## src/rtl/ps2_keydecode.sv

```systemverilog
// PS/2 Set-2 scan-code decoder: folds E0/F0 prefixes into one make/break event
// per key and keeps a pressed-state bitmap of the game control keys.
module ps2_keydecode #(
  parameter int PREFIX_TIMEOUT = 100000,
  parameter int TO_W           = 17
) (
  input  logic       clk,
  input  logic       rst,
  input  logic [7:0] ps2_data,
  input  logic       ps2_ready,
  output logic       key_event,
  output logic [7:0] key_code,
  output logic       key_ext,
  output logic       key_break,
  output logic [6:0] key_state
);

  typedef enum logic [1:0] {S_IDLE, S_E0, S_F0, S_E0F0} state_t;

  localparam logic [TO_W-1:0] TO_LAST = TO_W'(PREFIX_TIMEOUT - 1);

  state_t          state_reg, state_next;
  logic [TO_W-1:0] to_cnt_reg, to_cnt_next;
  logic            prev_ready_reg;
  logic            accept, ignored, is_e0, is_f0;
  logic            event_next, ext_next, brk_next;
  logic [6:0]      key_state_next;

  assign accept = ps2_ready && !prev_ready_reg;
  assign is_e0  = (ps2_data == 8'hE0);
  assign is_f0  = (ps2_data == 8'hF0);

  // Controller, ack, error and pause-prefix codes never form a key event.
  always_comb begin
    case (ps2_data)
      8'h00, 8'hAA, 8'hE1, 8'hEE, 8'hFA,
      8'hFC, 8'hFD, 8'hFE, 8'hFF: ignored = 1'b1;
      default:                    ignored = 1'b0;
    endcase
  end

  always_comb begin
    state_next  = state_reg;
    to_cnt_next = '0;
    event_next  = 1'b0;
    ext_next    = (state_reg == S_E0) || (state_reg == S_E0F0);
    brk_next    = (state_reg == S_F0) || (state_reg == S_E0F0);
    if (accept) begin
      if (is_e0)
        state_next = brk_next ? S_E0F0 : S_E0;
      else if (is_f0)
        state_next = ext_next ? S_E0F0 : S_F0;
      else begin
        state_next = S_IDLE;
        event_next = !ignored;
      end
    end else if (state_reg != S_IDLE) begin
      // A pending prefix is dropped once it has waited PREFIX_TIMEOUT cycles.
      if (to_cnt_reg == TO_LAST)
        state_next = S_IDLE;
      else
        to_cnt_next = to_cnt_reg + 1'b1;
    end
  end

  always_comb begin
    key_state_next = key_state;
    if (event_next) begin
      case ({ext_next, ps2_data})
        {1'b1, 8'h6B}, {1'b0, 8'h1C}: key_state_next[0] = !brk_next;
        {1'b1, 8'h74}, {1'b0, 8'h23}: key_state_next[1] = !brk_next;
        {1'b1, 8'h75}, {1'b0, 8'h1D}: key_state_next[2] = !brk_next;
        {1'b1, 8'h72}, {1'b0, 8'h1B}: key_state_next[3] = !brk_next;
        {1'b0, 8'h29}:                key_state_next[4] = !brk_next;
        {1'b0, 8'h5A}:                key_state_next[5] = !brk_next;
        {1'b0, 8'h76}:                key_state_next[6] = !brk_next;
        default:                      key_state_next = key_state;
      endcase
    end
  end

  always_ff @(posedge clk) begin
    if (rst) begin
      prev_ready_reg <= 1'b1;
      state_reg      <= S_IDLE;
      to_cnt_reg     <= '0;
      key_event      <= 1'b0;
      key_code       <= 8'h00;
      key_ext        <= 1'b0;
      key_break      <= 1'b0;
      key_state      <= '0;
    end else begin
      prev_ready_reg <= ps2_ready;
      state_reg      <= state_next;
      to_cnt_reg     <= to_cnt_next;
      key_event      <= event_next;
      if (event_next) begin
        key_code  <= ps2_data;
        key_ext   <= ext_next;
        key_break <= brk_next;
      end
      key_state <= key_state_next;
    end
  end

endmodule

```

## config.mk

```make
export PLATFORM = asap7
export DESIGN_NAME = ps2_keydecode
export DESIGN_NICKNAME = d
export VERILOG_FILES = /design/src/rtl/ps2_keydecode.sv
export SDC_FILE = /design/constraint.sdc
export NUM_CORES = 1
export LEC_CHECK = 0
export BUFFER_PORTS_ARGS = -buffer_cell BUFx2_ASAP7_75t_R
export CORE_MARGIN = 2.5
export CORE_UTILIZATION = 55
export CORNER = WC
export CTS_CLUSTER_SIZE = 25
export DETAILED_ROUTE_END_ITERATION = 16
export PLACE_DENSITY = 0.81
export SYNTH_ARGS = -nofsm -noshare
export SYNTH_HDL_FRONTEND = slang
export SYNTH_SLANG_ARGS = --single-unit
```

## constraint.sdc

```tcl
# times in ps, capacitances in fF
create_clock -name clk -period 510 [get_ports clk]
set_input_delay 76.5 -clock clk [delete_from_list [all_inputs] [get_ports clk]]
set_output_delay 76.5 -clock clk [all_outputs]
set_load 5 [all_outputs]
```

==> impl_summary.txt, run 1 <==
----------------------------------------------------
[Timing]
  Worst-case headroom to the max-slew limit ... 46.2%
  Number of hold-slack violations in the final timing report ... 0
  Unrepaired setup endpoints after global routing ... no
  Final setup violation count ... 0
  Clk_skew ... 5.89 ps
  Highest achievable clock rate ... 2170 MHz
  Period Utilization, post-route ... 90.4%
  Tmin final ... 461 ps
  Setup TNS ... 0 ps
  Final number of max-transition violations ... 0
  Worst Setup Slack, final ... 49.2 ps
  Worst Tran Pin Value ... 172 ps

[Synth]
  Combined area of all synthesized cells ... 30.2 um^2
  Mapped Avg Cell Area ... 0.125 um^2
  Sequential fraction of the synthesis area ... 36.7%
  Yosys cell types ... 32
  Number of flip-flops and latches in the synthesized netlist ... 38
  Synthesized Nets ... 252
  Total number of yosys warnings ... 1
  Cell count after synthesis ... 241

[Floorplan]
  Top-Level Pins ... 29
  Std-Cell Rows ... 26
  Starting density of the core ... 58.5%
  Die Outline Area ... 154 um^2
  Die X ... 12.4 um
  Placeable core area ... 51.6 um^2
  Vertical die dimension ... 12.4 um

[Clock network]
  Count of clock tree sinks ... 38
  Number of setup buffers added after CTS ... 0
  Clock slew at reported path FFs ... 47 ps
  Maximum clock insertion buffer count ... 2
  Count of instances resized after the clock tree is built ... 0
  CTS hold repair buffers ... 0
  H-tree levels ... 2
  Clock latency reported for the late side of the worst-skew pair ... 75 ps
  Cell at the root of the clock tree ... BUFx2_ASAP7_75t_R
  Cts bufs inserted ... 5
  TritonCTS clock tree ... done

[Worst setup path]
  List of cells traversed by the critical path ... OR5x2, OR4x2, OR3x1, XOR2x2, AND2x2
  Classification of the worst setup path ... register to register
  CP Max Fanout ... 7
  Worst Path Arrival ... 516 ps
  Sort of element at the end of the critical path ... register
  Delay of the slowest cell on the worst path ... 110 ps
  Required time at the worst-slack endpoint ... 565 ps
  Sort of element at the start of the critical path ... register
  CP max stage cell ... DFFHQNx1_ASAP7_75t_R

[Detailed routing]
  Final WL ... 539 um
  Via density ... 6.81
  # DRC ... 0
  M3 routed WL ... 275 um
  Total via count in the routed design ... 2,144
  M2 wire length ... 186 um
  Antenna viol nets, final ... 0
  Per-cell routed wire length ... 1.71 um
  First DRT Iteration DRCs ... 116
  Detailed-router iteration count before antenna repair ... 2
  M4 Routed Length ... 58 um

[Power and ir drop]
  Part of the total power dissipated in the clock network ... 26.6%
  Share of total power in combinational logic ... 11.8%
  Switching Share ... 25.6%
  Maximum VDD drop ... 0.890 mV
  Internal power ... 0.0856 mW
  Static power due to leakage ... 403 nW
  Total Power ... 0.116 mW
  Power density cells ... 3490 mW/mm^2
  Proportion of power drawn by flip-flops and latches ... 61.6%
  Net Switching ... 0.0296 mW

[Global routing]
  Overall track demand over capacity in global routing ... 4.42%
  Overflow left after global routing ... 0
  Maximum number of pins on one net before global-route repair ... 18
  Global-route wire length before repair ... 901 um
  Via count of the first global-routing pass ... 2,041

[Layout]
  Number of antenna repair diodes ... 0
  Max reg flops ... 17
  Share of post-route cells with drive strength above 1 ... 28.9%
  Most common cell after layout, fill and taps aside ... DFFHQNx1_ASAP7_75t_R
  Filler cells ... 286
  Commonest cells after routing, fill and taps aside ... DFFHQNx1_ASAP7_75t_R (38), INVx1_ASAP7_75t_R (37), BUFx2_ASAP7_75t_R (35)
  Final Core Density ... 64.3%
  Layout net count ... 275
  Non-filler instance count after layout ... 315
  Area overhead of the layout relative to synthesis ... 9.86%

[Placed design]
  Placed wire-length estimate after detailed placement ... 425 um
  Pre-CTS WS ... 55.2 ps
  Port Buffers ... 28
  Final weighted congestion of routability-driven global placement ... 0.511
  Placed Instances ... 309

[Hold path]
  Kind of path behind the tightest hold check ... primary input to register

[Run status]
  Outcome ... complete, no violations

[Flow run]
  Maximum capacitance violations ... 0

----------------------------------------------------
## cells by family (layout without fill, tap and decap cells)
family	Yosys count	count (layout)	synth area share [%]
buffers and inverters	52	74	9.67
AO/OA/AOI/OAI	36	36	17.1
flip-flops	38	38	36.7
XOR/XNOR	3	3	1.59
AND/OR/NAND/NOR	112	112	34.9
## synth_stat cells, drive strengths merged
cell type | count | area share (%)
DFFHQN | 38 | 37
INV | 37 | 5.4
AND3 | 31 | 9.0
AND2 | 17 | 4.9
NAND2 | 17 | 4.9
BUF | 15 | 4.3
AND4 | 12 | 4.1
AOI221 | 11 | 7.4
OR4 | 11 | 3.8
AO21 | 8 | 2.3
NOR2 | 7 | 2.0
OR2 | 7 | 2.3
OA211 | 5 | 1.9
OR3 | 5 | 1.4
AOI211 | 4 | 2.3
OAI21 | 3 | 1.2
AND5 | 2 | 0.77
AO32 | 2 | 0.77
OA21 | 2 | 0.68
XOR2 | 2 | 1.1
AO221 | 1 | 0.48
NAND3 | 1 | 0.53
NOR3 | 1 | 0.53
OR5 | 1 | 0.43
XNOR2 | 1 | 0.53
## power groups by stage
stage / Sequential (mW) / Combinational (mW) / Clock (mW)
after floorplan: 0.0740 / 0.0109 / 0
after global placement: 0.0741 / 0.0136 / 0
after detailed placement: 0.0741 / 0.0137 / 0
after CTS: 0.0712 / 0.0137 / 0.0312
after global routing: 0.0712 / 0.0143 / 0.0334
final: 0.0712 / 0.0136 / 0.0308
## layout make-up
| type | instances | area (um^2) | share of cell area (%) |
|---|---|---|---|
| inverter | 37 | 1.62 | 4.88 |
| clock buffer | 6 | 0.481 | 1.45 |
| multi-input combinational | 151 | 16.2 | 48.8 |
| sequential | 38 | 11.1 | 33.4 |
| tap | 52 | 1.52 | 4.58 |
| timing repair buffer | 31 | 2.27 | 6.86 |
## worst max-delay path, delay by kind of cell, from the launching register on
kind	cells	cell delay (ps)
xor gates and xnor gates	1	52
DFF	1	110
and+or+nand+nor	4	277
## final timing paths
check | cells after the start | end | slack (ps) | startpoint
max | 5 | to_cnt_reg[16]$_SDFF_PP0_ | 49 | to_cnt_reg[0]$_SDFF_PP0_
max reg2reg | 5 | to_cnt_reg[16]$_SDFF_PP0_ | 49 | to_cnt_reg[0]$_SDFF_PP0_
min reg2reg | 1 | key_code[3]$_SDFFE_PP0P_ | 90 | key_code[3]$_SDFFE_PP0P_
min | 2 | prev_ready_reg$_SDFF_PP1_ | 33 | ps2_ready
## stage by stage
| stage | hold WS [ps] | area (um^2) |
|---|---|---|
| floorplan | 85.7 | 30.2 |
| global placement | 88.9 | 32.7 |
| detailed placement | 88.4 | 32.7 |
| CTS | 31.5 | 33.1 |
| global route | 27.0 | 33.1 |
| finish | 32.9 | 33.1 |
## metal layers
metal	share of wire, %	vias up	track usage, %
M1	-	880	-
M2	35	1135	8.56
M3	51	104	8.97
M4	11	25	2.75
M5	3.5	0	1.23
M6	0	0	0
M7	0	-	0
(Power assumes the default switching activity.)
==> run 2, diff against run 1 <==
--- a/config.mk
+++ b/config.mk
@@ -6,12 +6,14 @@
 export NUM_CORES = 1
 export LEC_CHECK = 0
 export BUFFER_PORTS_ARGS = -buffer_cell BUFx2_ASAP7_75t_R
-export CORE_MARGIN = 2.5
+export CORE_MARGIN = 0.75
 export CORE_UTILIZATION = 55
 export CORNER = WC
 export CTS_CLUSTER_SIZE = 25
 export DETAILED_ROUTE_END_ITERATION = 16
 export PLACE_DENSITY = 0.81
+export RECOVER_POWER = 100
+export SLEW_MARGIN = 10
 export SYNTH_ARGS = -nofsm -noshare
 export SYNTH_HDL_FRONTEND = slang
 export SYNTH_SLANG_ARGS = --single-unit
==> run 2 against run 1 <==
Total power grew 22%. Count of clock-buffer cells in the layout grew 2. Clock skew grew 1.9 ps. Combinational power is essentially flat. Critical path depth is the same. Via count shrank 1.4%. Non-clock buffer count is the same. Die area shrank 48%. Clock power grew 82%. Largest power group unchanged. Highest routed layer unchanged.
==> impl_summary.txt, run 2 (same netlist as run 1, synthesis figures left out) <==
----------------------------------------------------
[Worst setup path]
  Worst reg2reg setup slack ... 46 ps
  Required time at the worst-slack endpoint ... 570 ps
  CP Max Fanout ... 7
  Classification of the worst setup path ... register to register
  Number of cells on the worst reg-to-reg path ... 5
  Worst Path Arrival ... 524 ps
  Worst r2r src ... to_cnt_reg[0]$_SDFF_PP0_
  RR Endpoint ... to_cnt_reg[16]$_SDFF_PP0_
  Sort of element at the end of the critical path ... register
  Sort of element at the start of the critical path ... register

[Layout]
  Share of post-route cells with drive strength above 1 ... 29.4%
  Commonest cells after routing, fill and taps aside ... DFFHQNx1_ASAP7_75t_R (38), INVx1_ASAP7_75t_R (37), BUFx2_ASAP7_75t_R (36)
  Filler cells ... 286
  Layout net count ... 275
  Max reg flops ... 17
  Non-filler instance count after layout ... 319
  FF/Latch Area ... 11.1 um^2
  Most common cell after layout, fill and taps aside ... DFFHQNx1_ASAP7_75t_R
  Area of combinational cells with multiple inputs ... 16.2 um^2
  Area overhead of the layout relative to synthesis ... 12.1%
  Number of antenna repair diodes ... 0

[Power and ir drop]
  Total Power ... 0.141 mW
  Static power due to leakage ... 417 nW
  Net Switching ... 0.0330 mW
  Internal power ... 0.107 mW
  Part of the total power dissipated in the clock network ... 39.8%
  Proportion of power drawn by flip-flops and latches ... 50.5%
  Maximum VDD drop ... 1.49 mV
  Switching Share ... 23.5%
  Share of total power in combinational logic ... 9.7%
  Power density cells ... 4160 mW/mm^2

[Hold path]
  Hold EP ... prev_ready_reg$_SDFF_PP1_
  Startpoint of the worst hold path ... ps2_ready
  Hold path cells ... 2
  Kind of path behind the tightest hold check ... primary input to register

[Floorplan]
  Starting density of the core ... 55.9%
  Vertical die dimension ... 8.91 um
  Std-Cell Rows ... 27
  Placeable core area ... 53.9 um^2
  Top-Level Pins ... 29
  Die Outline Area ... 79.3 um^2
  Die X ... 8.91 um

[Detailed routing]
  M4 Routed Length ... 48 um
  Final WL ... 491 um
  # DRC ... 0
  M2 wire length ... 198 um
  First DRT Iteration DRCs ... 67
  Antenna viol nets, final ... 0
  Via density ... 6.63
  Total via count in the routed design ... 2,115
  Per-cell routed wire length ... 1.54 um
  M3 routed WL ... 227 um
  Detailed-router iteration count before antenna repair ... 3

[Clock network]
  Count of clock tree sinks ... 38
  Maximum clock insertion buffer count ... 2
  TritonCTS clock tree ... done
  H-tree levels ... 2
  CTS hold repair buffers ... 0
  Count of instances resized after the clock tree is built ... 0
  Clock slew at reported path FFs ... 55 ps
  Clock latency reported for the late side of the worst-skew pair ... 80 ps
  Cell at the root of the clock tree ... BUFx2_ASAP7_75t_R
  Number of setup buffers added after CTS ... 0
  Cts bufs inserted ... 5

[Placed design]
  Final weighted congestion of routability-driven global placement ... 0.530
  Placed Instances ... 311
  Pre-CTS WS ... 54.2 ps
  Port Buffers ... 28
  Placed wire-length estimate after detailed placement ... 372 um

[Global routing]
  Overall track demand over capacity in global routing ... 8.13%
  M3 Usage GRT ... 15.2%
  Maximum number of pins on one net before global-route repair ... 18
  Routing usage on M4 ... 2.57%
  Overflow left after global routing ... 0
  Layer with the highest usage ... M2
  M2 Use GR ... 19.3%
  Via count of the first global-routing pass ... 2,010
  Global-route wire length before repair ... 841 um

[Timing]
  Setup TNS ... 0 ps
  Tmin final ... 464 ps
  Period Utilization, post-route ... 90.9%
  Worst Setup Slack, final ... 46.2 ps
  Worst-case headroom to the max-slew limit ... 43.9%
  Final number of max-transition violations ... 0
  Number of hold-slack violations in the final timing report ... 0
  Highest achievable clock rate ... 2160 MHz
  Worst Tran Pin Value ... 180 ps
  Worst hold slack ... 28.0 ps
  Final setup violation count ... 0
  Unrepaired setup endpoints after global routing ... no
  Clk_skew ... 7.81 ps

[Flow run]
  Maximum capacitance violations ... 0

[Run status]
  Outcome ... complete, no violations

----------------------------------------------------
==> run 2: power by group through the flow <==
stage / clock network [mW] / registers [mW] / logic (mW)
after floorplan: 0 / 0.0740 / 0.0109
after global placement: 0 / 0.0741 / 0.0135
after detailed placement: 0 / 0.0742 / 0.0136
after CTS: 0.0565 / 0.0711 / 0.0136
after global routing: 0.0582 / 0.0712 / 0.0143
final: 0.0560 / 0.0711 / 0.0136
==> run 2: worst max-delay path, cell delays in order, from the launching register on <==
cell                  delay, ps
DFFHQNx1_ASAP7_75t_R        112
OR5x2_ASAP7_75t_R           102
OR4x2_ASAP7_75t_R            93
OR3x1_ASAP7_75t_R            58
XOR2x2_ASAP7_75t_R           52
AND2x2_ASAP7_75t_R           27
==> run 2: worst max-delay path by stage <==
stage | start | to | slack (ps)
2_1_floorplan | to_cnt_reg[0]$_SDFF_PP0_ | to_cnt_reg[16]$_SDFF_PP0_ | 70
3_3_place_gp | to_cnt_reg[0]$_SDFF_PP0_ | to_cnt_reg[16]$_SDFF_PP0_ | 59
3_5_place_dp | to_cnt_reg[0]$_SDFF_PP0_ | to_cnt_reg[16]$_SDFF_PP0_ | 54
4_1_cts | to_cnt_reg[0]$_SDFF_PP0_ | to_cnt_reg[16]$_SDFF_PP0_ | 46
5_1_grt | to_cnt_reg[0]$_SDFF_PP0_ | to_cnt_reg[16]$_SDFF_PP0_ | 33
6_report | to_cnt_reg[0]$_SDFF_PP0_ | to_cnt_reg[16]$_SDFF_PP0_ | 46
==> run 2: metal layers <==
layer	up-vias	part of all wire (%)
M1	882	-
M2	1106	40
M3	108	46
M4	19	9.8
M5	0	3.3
M6	0	0
M7	-	0
==> run 2: cell type report <==
type / instances / area share, %
Inverter: 37 / 4.78
Tap cell: 54 / 4.66
Sequential cell: 38 / 32.8
Timing Repair Buffer: 31 / 6.68
Clock buffer: 8 / 3.32
Multi-Input combinational cell: 151 / 47.8
==> run 2: metrics by stage <==
stage               util [%]  instance area (um^2)
global placement        60.6                  32.7
detailed placement      60.6                  32.7
finish                  62.7                  33.8
floorplan                  -                  30.2
global route            62.7                  33.8
CTS                     62.7                  33.8
